## src/rtl/bus_regfile_sb.sv

```systemverilog
// Parametrised register file with two registered read ports, one write port,
// write-through bypass, optional hardwired-zero R0 and a per-register busy scoreboard.
module bus_regfile_sb #(
    parameter  int DATA_WIDTH = 32,
    parameter  int NUM_REGS   = 16,
    parameter  bit R0_ZERO    = 1'b1,
    parameter  bit BYPASS     = 1'b1,
    localparam int ADDR_W     = $clog2(NUM_REGS)
) (
    input  logic                  clock,
    input  logic                  clear,
    input  logic                  rd_en_a,
    input  logic [ADDR_W-1:0]     rd_addr_a,
    output logic [DATA_WIDTH-1:0] rd_data_a,
    output logic                  rd_valid_a,
    input  logic                  rd_en_b,
    input  logic [ADDR_W-1:0]     rd_addr_b,
    output logic [DATA_WIDTH-1:0] rd_data_b,
    output logic                  rd_valid_b,
    input  logic                  wr_en,
    input  logic [ADDR_W-1:0]     wr_addr,
    input  logic [DATA_WIDTH-1:0] wr_data,
    input  logic                  issue_en,
    input  logic [ADDR_W-1:0]     issue_addr,
    output logic                  stall,
    output logic [NUM_REGS-1:0]   busy_vec
);

    logic [DATA_WIDTH-1:0] regs [NUM_REGS];
    logic [NUM_REGS-1:0]   busy;
    logic [NUM_REGS-1:0]   busy_next;
    logic [DATA_WIDTH-1:0] rd_val_a;
    logic [DATA_WIDTH-1:0] rd_val_b;
    logic                  wr_eff;
    logic                  issue_eff;
    logic                  stall_a;
    logic                  stall_b;

    // Addresses that name a real, writable register (not out of range, not a hardwired R0).
    function automatic logic live_addr(input logic [ADDR_W-1:0] addr);
        return (int'(addr) < NUM_REGS) && !(R0_ZERO && addr == ADDR_W'(0));
    endfunction

    // NOTE: every variable assigned in always_comb gets a default first, so no latch is inferred.
    always_comb begin
        wr_eff    = wr_en && live_addr(wr_addr);
        issue_eff = issue_en && live_addr(issue_addr);

        busy_next = busy;
        if (wr_eff)    busy_next[wr_addr]    = 1'b0;
        if (issue_eff) busy_next[issue_addr] = 1'b1;

        rd_val_a = '0;
        if (live_addr(rd_addr_a))
            rd_val_a = (BYPASS && wr_eff && wr_addr == rd_addr_a) ? wr_data : regs[rd_addr_a];
        rd_val_b = '0;
        if (live_addr(rd_addr_b))
            rd_val_b = (BYPASS && wr_eff && wr_addr == rd_addr_b) ? wr_data : regs[rd_addr_b];

        // Without bypass the written value is not visible this edge, so the read must still wait.
        stall_a = rd_en_a && live_addr(rd_addr_a) && busy[rd_addr_a]
                  && !(BYPASS && wr_en && wr_addr == rd_addr_a);
        stall_b = rd_en_b && live_addr(rd_addr_b) && busy[rd_addr_b]
                  && !(BYPASS && wr_en && wr_addr == rd_addr_b);
        stall   = stall_a || stall_b;
    end

    // NOTE: the register array is reset here because a cleared register must read back as 0.
    always_ff @(posedge clock or negedge clear) begin
        if (!clear) begin
            for (int i = 0; i < NUM_REGS; i++) regs[i] <= '0;
            busy       <= '0;
            rd_data_a  <= '0;
            rd_data_b  <= '0;
            rd_valid_a <= 1'b0;
            rd_valid_b <= 1'b0;
        end else begin
            // NOTE: non-blocking assignments keep every read below on the pre-edge state.
            if (wr_eff) regs[wr_addr] <= wr_data;
            busy       <= busy_next;
            rd_valid_a <= rd_en_a && !stall;
            rd_valid_b <= rd_en_b && !stall;
            if (rd_en_a && !stall) rd_data_a <= rd_val_a;
            if (rd_en_b && !stall) rd_data_b <= rd_val_b;
        end
    end

    assign busy_vec = busy;

endmodule

```

## config.mk

```make
export PLATFORM = asap7
export DESIGN_NAME = bus_regfile_sb
export DESIGN_NICKNAME = d
export VERILOG_FILES = /design/src/rtl/bus_regfile_sb.sv
export SDC_FILE = /design/constraint.sdc
export NUM_CORES = 1
export LEC_CHECK = 0
export BUFFER_PORTS_ARGS = -buffer_cell BUFx2_ASAP7_75t_R
export CAP_MARGIN = 5
export CORE_MARGIN = 1
export CORE_UTILIZATION = 60
export CORNER = TC
export DETAILED_ROUTE_END_ITERATION = 12
export HOLD_SLACK_MARGIN = 8.0
export PLACE_DENSITY = 0.83
export SLEW_MARGIN = 40
export SYNTH_ARGS = -nofsm -noshare
export SYNTH_HDL_FRONTEND = slang
export SYNTH_SLANG_ARGS = --single-unit
```

## constraint.sdc

```tcl
# times in ps, capacitances in fF
create_clock -name clock -period 470 [get_ports clock]
set_input_delay 94 -clock clock [delete_from_list [all_inputs] [get_ports clock]]
set_output_delay 94 -clock clock [all_outputs]
set_load 3 [all_outputs]
```

==> results of run 1 <==
-- power by group through the flow --
stage / clock (mW) / combinational (mW) / sequential, mW
after floorplan: 0 / 1.32 / 2.04
after global placement: 0 / 1.52 / 2.09
after detailed placement: 0 / 1.54 / 2.09
after CTS: 1.02 / 1.55 / 2.07
after global routing: 1.06 / 1.64 / 2.09
final: 1.03 / 1.57 / 2.07
-- cells in the mapped netlist, types with 2 or more instances --
cell type / count / area (µm²)
AO21x1: 734 / 64.2
DFFASRHQNx1: 561 / 213
NOR2x1: 537 / 47.0
INVx1: 367 / 16.1
BUFx2: 359 / 26.2
OA211x2: 318 / 37.1
NAND2x1: 286 / 25.0
AND2x2: 205 / 17.9
AO221x1: 81 / 11.8
OA21x2: 81 / 8.27
OR3x1: 77 / 6.74
OAI22x1: 47 / 6.85
AOI221x1: 23 / 4.69
AND3x1: 22 / 1.92
AO22x2: 22 / 3.21
AO32x1: 19 / 2.22
BUFx3: 18 / 1.57
AOI22x1: 15 / 2.19
OAI21x1: 14 / 1.63
OR2x2: 13 / 1.14
AO32x2: 8 / 1.05
AOI21x1: 6 / 0.700
AND4x1: 4 / 0.408
BUFx6f: 4 / 0.583
XNOR2x2: 3 / 0.481
AND2x4: 2 / 0.292
AO22x1: 2 / 0.262
BUFx4f: 2 / 0.233
INVx3: 2 / 0.146
OA31x2: 2 / 0.437
OR4x1: 2 / 0.204
XOR2x2: 2 / 0.321
-- worst max-delay path: cells and delay by family, from the launching register on --
kind	cells	cell delay (ps)
DFF	1	77
buffers and inverters	1	19
and+or+nand+nor	3	69
AOI/OAI and AO/OA	3	91
-- final timing paths --
kind	from	endpoint	slack [ps]	cells after the start
worst max-delay path	busy_vec[6]	stall	11	7
worst min-delay path	issue_addr[2]	busy_vec[1]	23	3
worst max register to register	busy_vec[12]	rd_data_b[31]	68	10
worst min register to register	rd_data_a[15]	rd_data_a[15]	57	1
max in group asynchronous	clear	regs[475]	266	4
min in group asynchronous	clear	regs[8]	26	3
-- area by class of cell --
cell class                      instances  area [µm²]
Multi-Input combinational cell       2529         247
Sequential cell                       561         213
Timing Repair Buffer                  253        24.5
Inverter                              370        16.3
Clock buffer                           41        11.1
Tie cell                              562        24.6
Clock inverter                         14        1.44
Fill cell                            4154         291
Tap cell                              268        7.81
-- flip-flops by register name (all words and copies together), names as in the netlist --
| name | flops |
|---|---|
| rd_valid_b | 1 |
| busy_vec | 15 |
| regs | 480 |
| rd_data_b | 32 |
| rd_data_a | 32 |
| rd_valid_a | 1 |
-- kinds of logic after synthesis --
| family | count (synthesis) | share of synthesized area, % |
|---|---|---|
| and+or+nand+nor | 1152 | 20.0 |
| buffers and inverters | 754 | 8.94 |
| other | 2 | 0.0173 |
| AOI/OAI and AO/OA | 1372 | 28.7 |
| xor gates and xnor gates | 5 | 0.159 |
| DFF | 561 | 42.2 |
-- through the flow --
step	hold WS (ps)	instance area, µm²
floorplan	55.0	529
global placement	56.9	530
detailed placement	57.4	530
CTS	14.7	543
global route	18.0	545
finish	23.2	545
-- timing repair --
action / CTS / global route
endpoints found under the setup margin: 1 / 1
endpoints found under the hold margin: 35 / 1
gates resized for setup: 4 / 1
hold buffers: 1 / 1
pin swaps: 2 / 2
setup buffers: 2 / 3
-- metal layers --
metal | share of wire (%) | vias to the layer above | GRT usage (%)
M1 | - | 13300 | -
M2 | 28 | 21000 | 39.6
M3 | 48 | 4474 | 33.8
M4 | 21 | 387 | 4.91
M5 | 2.6 | 14 | 2.48
M6 | 0.096 | 0 | 0
M7 | 0 | - | 0
==> results.cfg, run 1 <==
[status]
outcome = finished clean

[place]
routabilityCongestion = 0.609
dpl.cell_count = 4533
io_buffers = 135
hpwl_um = 8290
dp_slack_ps = 12.9

[synth]
syn-instance-count = 3846
postSynthAreaPerCell_um2 = 0.131
synth_top_flop_cell = DFFASRHQNx1
yosysSeqAreaShare_pct = 42.2
ys_async_sr_fraction_pct = 100
synth_seq_cells = 561
synth_area_um2 = 504
synth_warnings = 1
synthDistinctLibCells = 40

[clock_network]
cts_tree = done
ctsRootBufferMaster = BUFx8
insertion_delay_ps = 107
htree_levels = 1
cts-buffers-inserted = 31
clk_path_buf_depth = 3
numClockSinks = 561
cts.reportedPaths.clkPinSlew_ps = 18

[global_route]
grt_max_degree = 99
grt_pass1_wl_um = 19800
grt-ovfl-total = 0
grt_usage_pct = 16.5
grt_pass1_vias = 33200

[power_and_ir_drop]
switching_share_pct = 34.4
leakagePower_nw = 340
p_seq_share_pct = 44.3
power.internal_mw = 3.07
p_clk_share_pct = 22.0
fin_total_pwr_mw = 4.68
ir_worst_vdd_uv = 3590
p_sw_mw = 1.61
p_comb_share_pct = 33.7
power_density_nw_per_um2 = 8580

[drt]
postRouteAntennaNets = 0
routedLengthm2_um = 3770
route.m3.wl_um = 6560
dr.pass1.iters = 5
vias = 39200
post_drt_wl_per_cell_um = 2.96
initialDrtViolationCount = 1550
wl_um = 13600
route.m4.wl_um = 2910
routed_via_density = 8.52
drc = 0

[floorplan]
io_pins = 137
die_w_um = 31.0
rows = 107
die-area_um2 = 961
start_util_pct = 60.3
die_h_um = 31.0
core_um2 = 836

[critical_path]
critPathKind = register to output port
critPathMaxFanout = 4
cp-start-kind = register
critPathArrivalTime_ps = 365
path_cells = NAND2x1, OA211x2, OA31x2, AO22x2, AND3x4, OR2x6, BUFx6f
cp_slowest_stage_delay_ps = 77
critPathCaptureType = output port
crit_required_ps = 376
critPathSlowestCell = DFFASRHQNx1

[timing]
setup-violations-final = 0
timing.final.max_slew_violations = 0
rsz0062_at_grt = false
post-route-period-util_pct = 97.7
tightestPinTransition_ps = 238
setup_tns_ps = 0
fmax_mhz = 2180
fin_crit_ps = 459
fin_ws_ps = 11.0
fin_skew_ps = 13.5
final_hold_viol_count = 0
relSlewSlack_pct = 25.7

[layout]
layout_commonest_cell = AO21x1
nets = 4362
antenna_cells = 0
final_cells = 4598
drive_above_1_share_pct = 22.5
area_growth_pct = 8.09
fin_util_pct = 65.2
final_cell_mix = AO21x1 (734), DFFASRHQNx1 (561), TIEHIx1 (561), NOR2x1 (537), INVx1 (363)

[run]
maxCapViolCount = 0

[worst_hold_path]
hp-class = input pin to register
Power figures use the tool's default switching activity.
==> inputs of run 2 (changes only) <==
CORE_ASPECT_RATIO = 1.4   (was unset)
==> results.cfg, run 2 (same netlist as run 1, synthesis figures left out) <==
[status]
outcome = finished clean

[global_route]
grt_pass1_wl_um = 19500
grt-ovfl-total = 0
grt_pass1_vias = 33500
grt_max_degree = 80
grt_usage_pct = 16.3

[timing]
hold_slack_ps = 5.16
rsz0062_at_grt = false
fmax_mhz = 2170
post-route-period-util_pct = 98.1
tightestPinTransition_ps = 204
fin_skew_ps = 12.0
setup_tns_ps = 0
timing.final.max_slew_violations = 0
setup-violations-final = 0
final_hold_viol_count = 0
fin_crit_ps = 461
relSlewSlack_pct = 36.4

[clock_network]
ctsRootBufferMaster = BUFx8
htree_levels = 1
cts_tree = done
cts.reportedPaths.clkPinSlew_ps = 20
numClockSinks = 561
clk_path_buf_depth = 3
insertion_delay_ps = 109
cts-buffers-inserted = 29

[layout]
final_cell_mix = AO21x1 (734), DFFASRHQNx1 (561), TIEHIx1 (561), NOR2x1 (537), INVx1 (361)
largest-register = regs
fillCellCount = 4346
largest_registers = regs: 480 flops, rd_data_a: 32 flops, rd_data_b: 32 flops
antenna_cells = 0
fin_util_pct = 65.4
nets = 4366
layout_commonest_cell = AO21x1
drive_above_1_share_pct = 22.6
area_growth_pct = 7.98
largest_reg_flops = 480

[place]
hpwl_um = 8540
io_buffers = 135
routabilityCongestion = 0.621

[floorplan]
io_pins = 137
die-area_um2 = 962
start_util_pct = 60.6
core_um2 = 832
die_w_um = 26.5
rows = 126
die_h_um = 36.3

[drt]
post_drt_wl_per_cell_um = 2.90
vias = 38600
dr.pass1.iters = 5
drc = 0
initialDrtViolationCount = 1359
wl_um = 13300
routed_via_density = 8.41
postRouteAntennaNets = 0

[power_and_ir_drop]
leakagePower_nw = 340
power_density_nw_per_um2 = 8540
ir_worst_vdd_uv = 4620

[worst_hold_path]
hp-class = input pin to asynchronous set/reset pin

[critical_path]
critPathKind = register to output port
critPathCaptureType = output port
critPathSlowestCell = DFFASRHQNx1
cp_top_family = compound AO/OA/AOI/OAI gates
critPathArrivalTime_ps = 367
path_cells = INVx1, AO21x1, AO221x1, AO22x1, AND3x4, OR2x6, BUFx6f
crit_required_ps = 376
cp-start-kind = register
ff2ff_setup_slack_ps = 79
crit_buf_inv = 2
critPathMaxFanout = 4
cp_slowest_stage_delay_ps = 73

[run]
maxCapViolCount = 0
run 2: cell types whose count changed in the layout (fill, tap and decap cells not counted), sizes merged:
cell and change:
INV -1, BUF +4
run 2: layer usage:
layer | wire length [µm] | vias up | global-route usage [%]
M7 | 7 | - | 0.0752
M6 | 3 | 2 | 0
M5 | 393 | 8 | 3.02
M4 | 2410 | 372 | 3.91
M3 | 6960 | 3902 | 36.6
M2 | 3500 | 21000 | 35.3
M1 | - | 13300 | -
run 2: metrics by stage:
stage,power [mW],worst slack [ps],instance area (µm²),cells
after floorplan,3.36,85.0,529,4406
after global placement,3.61,16.5,531,4525
after detailed placement,3.63,14.3,531,4525
after CTS,4.62,0.145,544,4583
after global routing,4.76,2.11,545,4585
final,4.65,9.01,545,4585
run 2: worst register-to-register path: stages, from the launching register on:
cell and delay [ps]:
DFFASRHQNx1 73, INVx1 21, AO21x1 24, AO221x1 32
AO22x1 30, AND3x4 31, OR3x2 41, INVx3 11
AND2x4 42, AO32x2 60
run 2: final cells by class:
cell class              instances  area (µm²)  area share (%)
tie cells                     562        24.6            4.51
repair buffers                259        24.7            4.53
well taps                     252        7.35            1.35
multi-input cells            2529         247            45.3
flip-flops and latches        561         213            39.0
clock inverters                13        1.62           0.297
inverters                     370        16.4            3.01
clock buffers                  39        10.6            1.95
run 2: power by group:
part           switching, mW  internal, mW  total [mW]  leakage (nW)
Sequential             0.355          1.72        2.07          98.8
Combinational          0.731         0.839        1.57           222
Clock                  0.513         0.494        1.01          18.4
Total                   1.60          3.05        4.65           340
run 2: worst paths after layout:
check / from / to / cells after the start
setup / recovery: busy_vec[3] / stall / 7
hold / removal: clear / busy_vec[7] / 2
setup reg to reg: busy_vec[3] / rd_data_b[18] / 9
hold reg to reg: rd_data_a[1] / rd_data_a[1] / 1
max in group asynchronous: clear / regs[415] / 3
min in group clock: issue_addr[2] / busy_vec[3] / 3
run 2: what timing repair did:
| action | in CTS | in global routing |
|---|---|---|
| gates resized for setup | 1 | 5 |
| hold endpoints to repair | 28 | 0 |
| pin swaps | 0 | 2 |
| endpoints found under the setup margin | 1 | 1 |
| hold buffers | 1 | 0 |
| setup buffers | 5 | 2 |
==> inputs of run 3 (changes only) <==
CORE_UTILIZATION = 35   (was 60)
PLACE_DENSITY = 0.55   (was 0.83)
==> results.cfg, run 3 (same netlist as run 1, synthesis figures left out) <==
[layout]
area_growth_pct = 10.9
area.sequential_um2 = 213
drive_above_1_share_pct = 23.5
final_cell_mix = AO21x1 (734), DFFASRHQNx1 (561), TIEHIx1 (561), NOR2x1 (537), INVx1 (363)
largest_registers = regs: 480 flops, rd_data_a: 32 flops, rd_data_b: 32 flops
largest_reg_flops = 480
layout_commonest_cell = AO21x1
multi_input_area_um2 = 247
antenna_cells = 0
fillCellCount = 7134
nets = 4416
largest-register = regs

[timing]
post-route-period-util_pct = 97.8
fmax_mhz = 2170
fin_ws_ps = 10.1
fin_crit_ps = 460
tightestPinTransition_ps = 197
relSlewSlack_pct = 38.6
final_hold_viol_count = 0
timing.final.max_slew_violations = 0
setup-violations-final = 0
rsz0062_at_grt = false
fin_skew_ps = 10.0
setup_tns_ps = 0

[place]
dp_slack_ps = 4.92
io_buffers = 135
routabilityCongestion = 0.585
hpwl_um = 9790

[drt]
vias = 38500
routed_via_density = 8.02
dr.pass1.iters = 4
drc = 0
wl_um = 15100
initialDrtViolationCount = 1087
post_drt_wl_per_cell_um = 3.15
postRouteAntennaNets = 0

[floorplan]
die_w_um = 34.1
die_h_um = 46.9
rows = 166
start_util_pct = 35.1
core_um2 = 1440
die-area_um2 = 1600
io_pins = 137

[clock_network]
numClockSinks = 561
cts-buffers-inserted = 30
cts_tree = done
htree_levels = 1
insertion_delay_ps = 93
cts.reportedPaths.clkPinSlew_ps = 16
ctsRootBufferMaster = BUFx16f
clk_path_buf_depth = 3

[critical_path]
ff2ff_setup_slack_ps = 80
critPathMaxFanout = 3
r2r_end = rd_data_b[29]
worstReg2RegStart = busy_vec[1]
crit_required_ps = 376
r2r_cells = 11
cp-start-kind = register
critPathArrivalTime_ps = 366
critPathKind = register to output port
critPathCaptureType = output port

[run]
maxCapViolCount = 0

[power_and_ir_drop]
fin_total_pwr_mw = 4.92
ir_worst_vdd_uv = 6420
power_density_nw_per_um2 = 8790
leakagePower_nw = 357

[worst_hold_path]
hp-class = input pin to asynchronous set/reset pin

[global_route]
grt_pass1_vias = 32600
grt_pass1_wl_um = 21400
grt_max_degree = 82
grt-ovfl-total = 0
grt_usage_pct = 11.0

[status]
outcome = finished clean
## run 3: changes by cell type in the layout (fill, tap and decap cells not counted), sizes merged
cell | previous run | this run
INV | 382 | 380
BUF | 298 | 353
## run 3: worst max-delay path by stage
stage	from	end	slack (ps)	cells past startpoint
after floorplan	rd_addr_a[1]	rd_data_a[3]	85	10
after global placement	rd_addr_a[2]	rd_data_b[29]	7	11
after detailed placement	rd_addr_a[2]	rd_data_b[29]	5	11
after CTS	busy_vec[4]	stall	4	8
after global routing	busy_vec[3]	stall	0.9	8
final	busy_vec[6]	stall	10	8
## run 3: power by group
part	internal [mW]	switching, mW	leakage, nW
registers	1.72	0.339	98.8
clock network	0.749	0.519	26.1
logic	0.849	0.742	232
total	3.32	1.60	357
## run 3: routing by layer
| metal | wire [µm] | global-route usage [%] | up-vias |
|---|---|---|---|
| M1 | - | - | 13400 |
| M2 | 5510 | 25.6 | 22400 |
| M3 | 7880 | 24.4 | 2429 |
| M4 | 1420 | 1.49 | 210 |
| M5 | 308 | 1.57 | 4 |
| M6 | 0 | 0 | 2 |
| M7 | 8 | 0.0514 | - |
## run 3: through the flow
| step | area, µm² | util, % | std cells | hold WS, ps |
|---|---|---|---|---|
| floorplan | 529 | - | 4406 | 55.0 |
| finish | 560 | 39.0 | 4802 | 15.4 |
| CTS | 557 | 38.8 | 4795 | 15.2 |
| global route | 560 | 39.0 | 4802 | 11.0 |
| global placement | 540 | 37.6 | 4731 | 56.8 |
| detailed placement | 540 | 37.6 | 4731 | 57.0 |
## run 3: cell type report
class | count | area share, %
tie | 562 | 4.39
clock inverter | 11 | 0.211
sequential | 561 | 38.0
tap | 416 | 2.17
timing repair buffer | 308 | 5.45
multi-input combinational | 2529 | 44.1
inverter | 370 | 2.92
clock buffer | 45 | 2.79
## run 3: worst max-delay path, cell delays in order (launching register included)
cell and delay [ps]:
DFFASRHQNx1 76, NAND2x1 13, OA211x2 38, OA31x2 24, AO22x1 29, AND2x4 22
BUFx3 19, OR2x2 27, BUFx2 26
## run 3: repair_timing
| item | in CTS | in global routing |
|---|---|---|
| hold buffers | 1 | 0 |
| setup buffers | 7 | 2 |
| gates resized for setup | 0 | 0 |
| hold endpoints to repair | 4 | 0 |
| setup endpoints to repair | 1 | 1 |
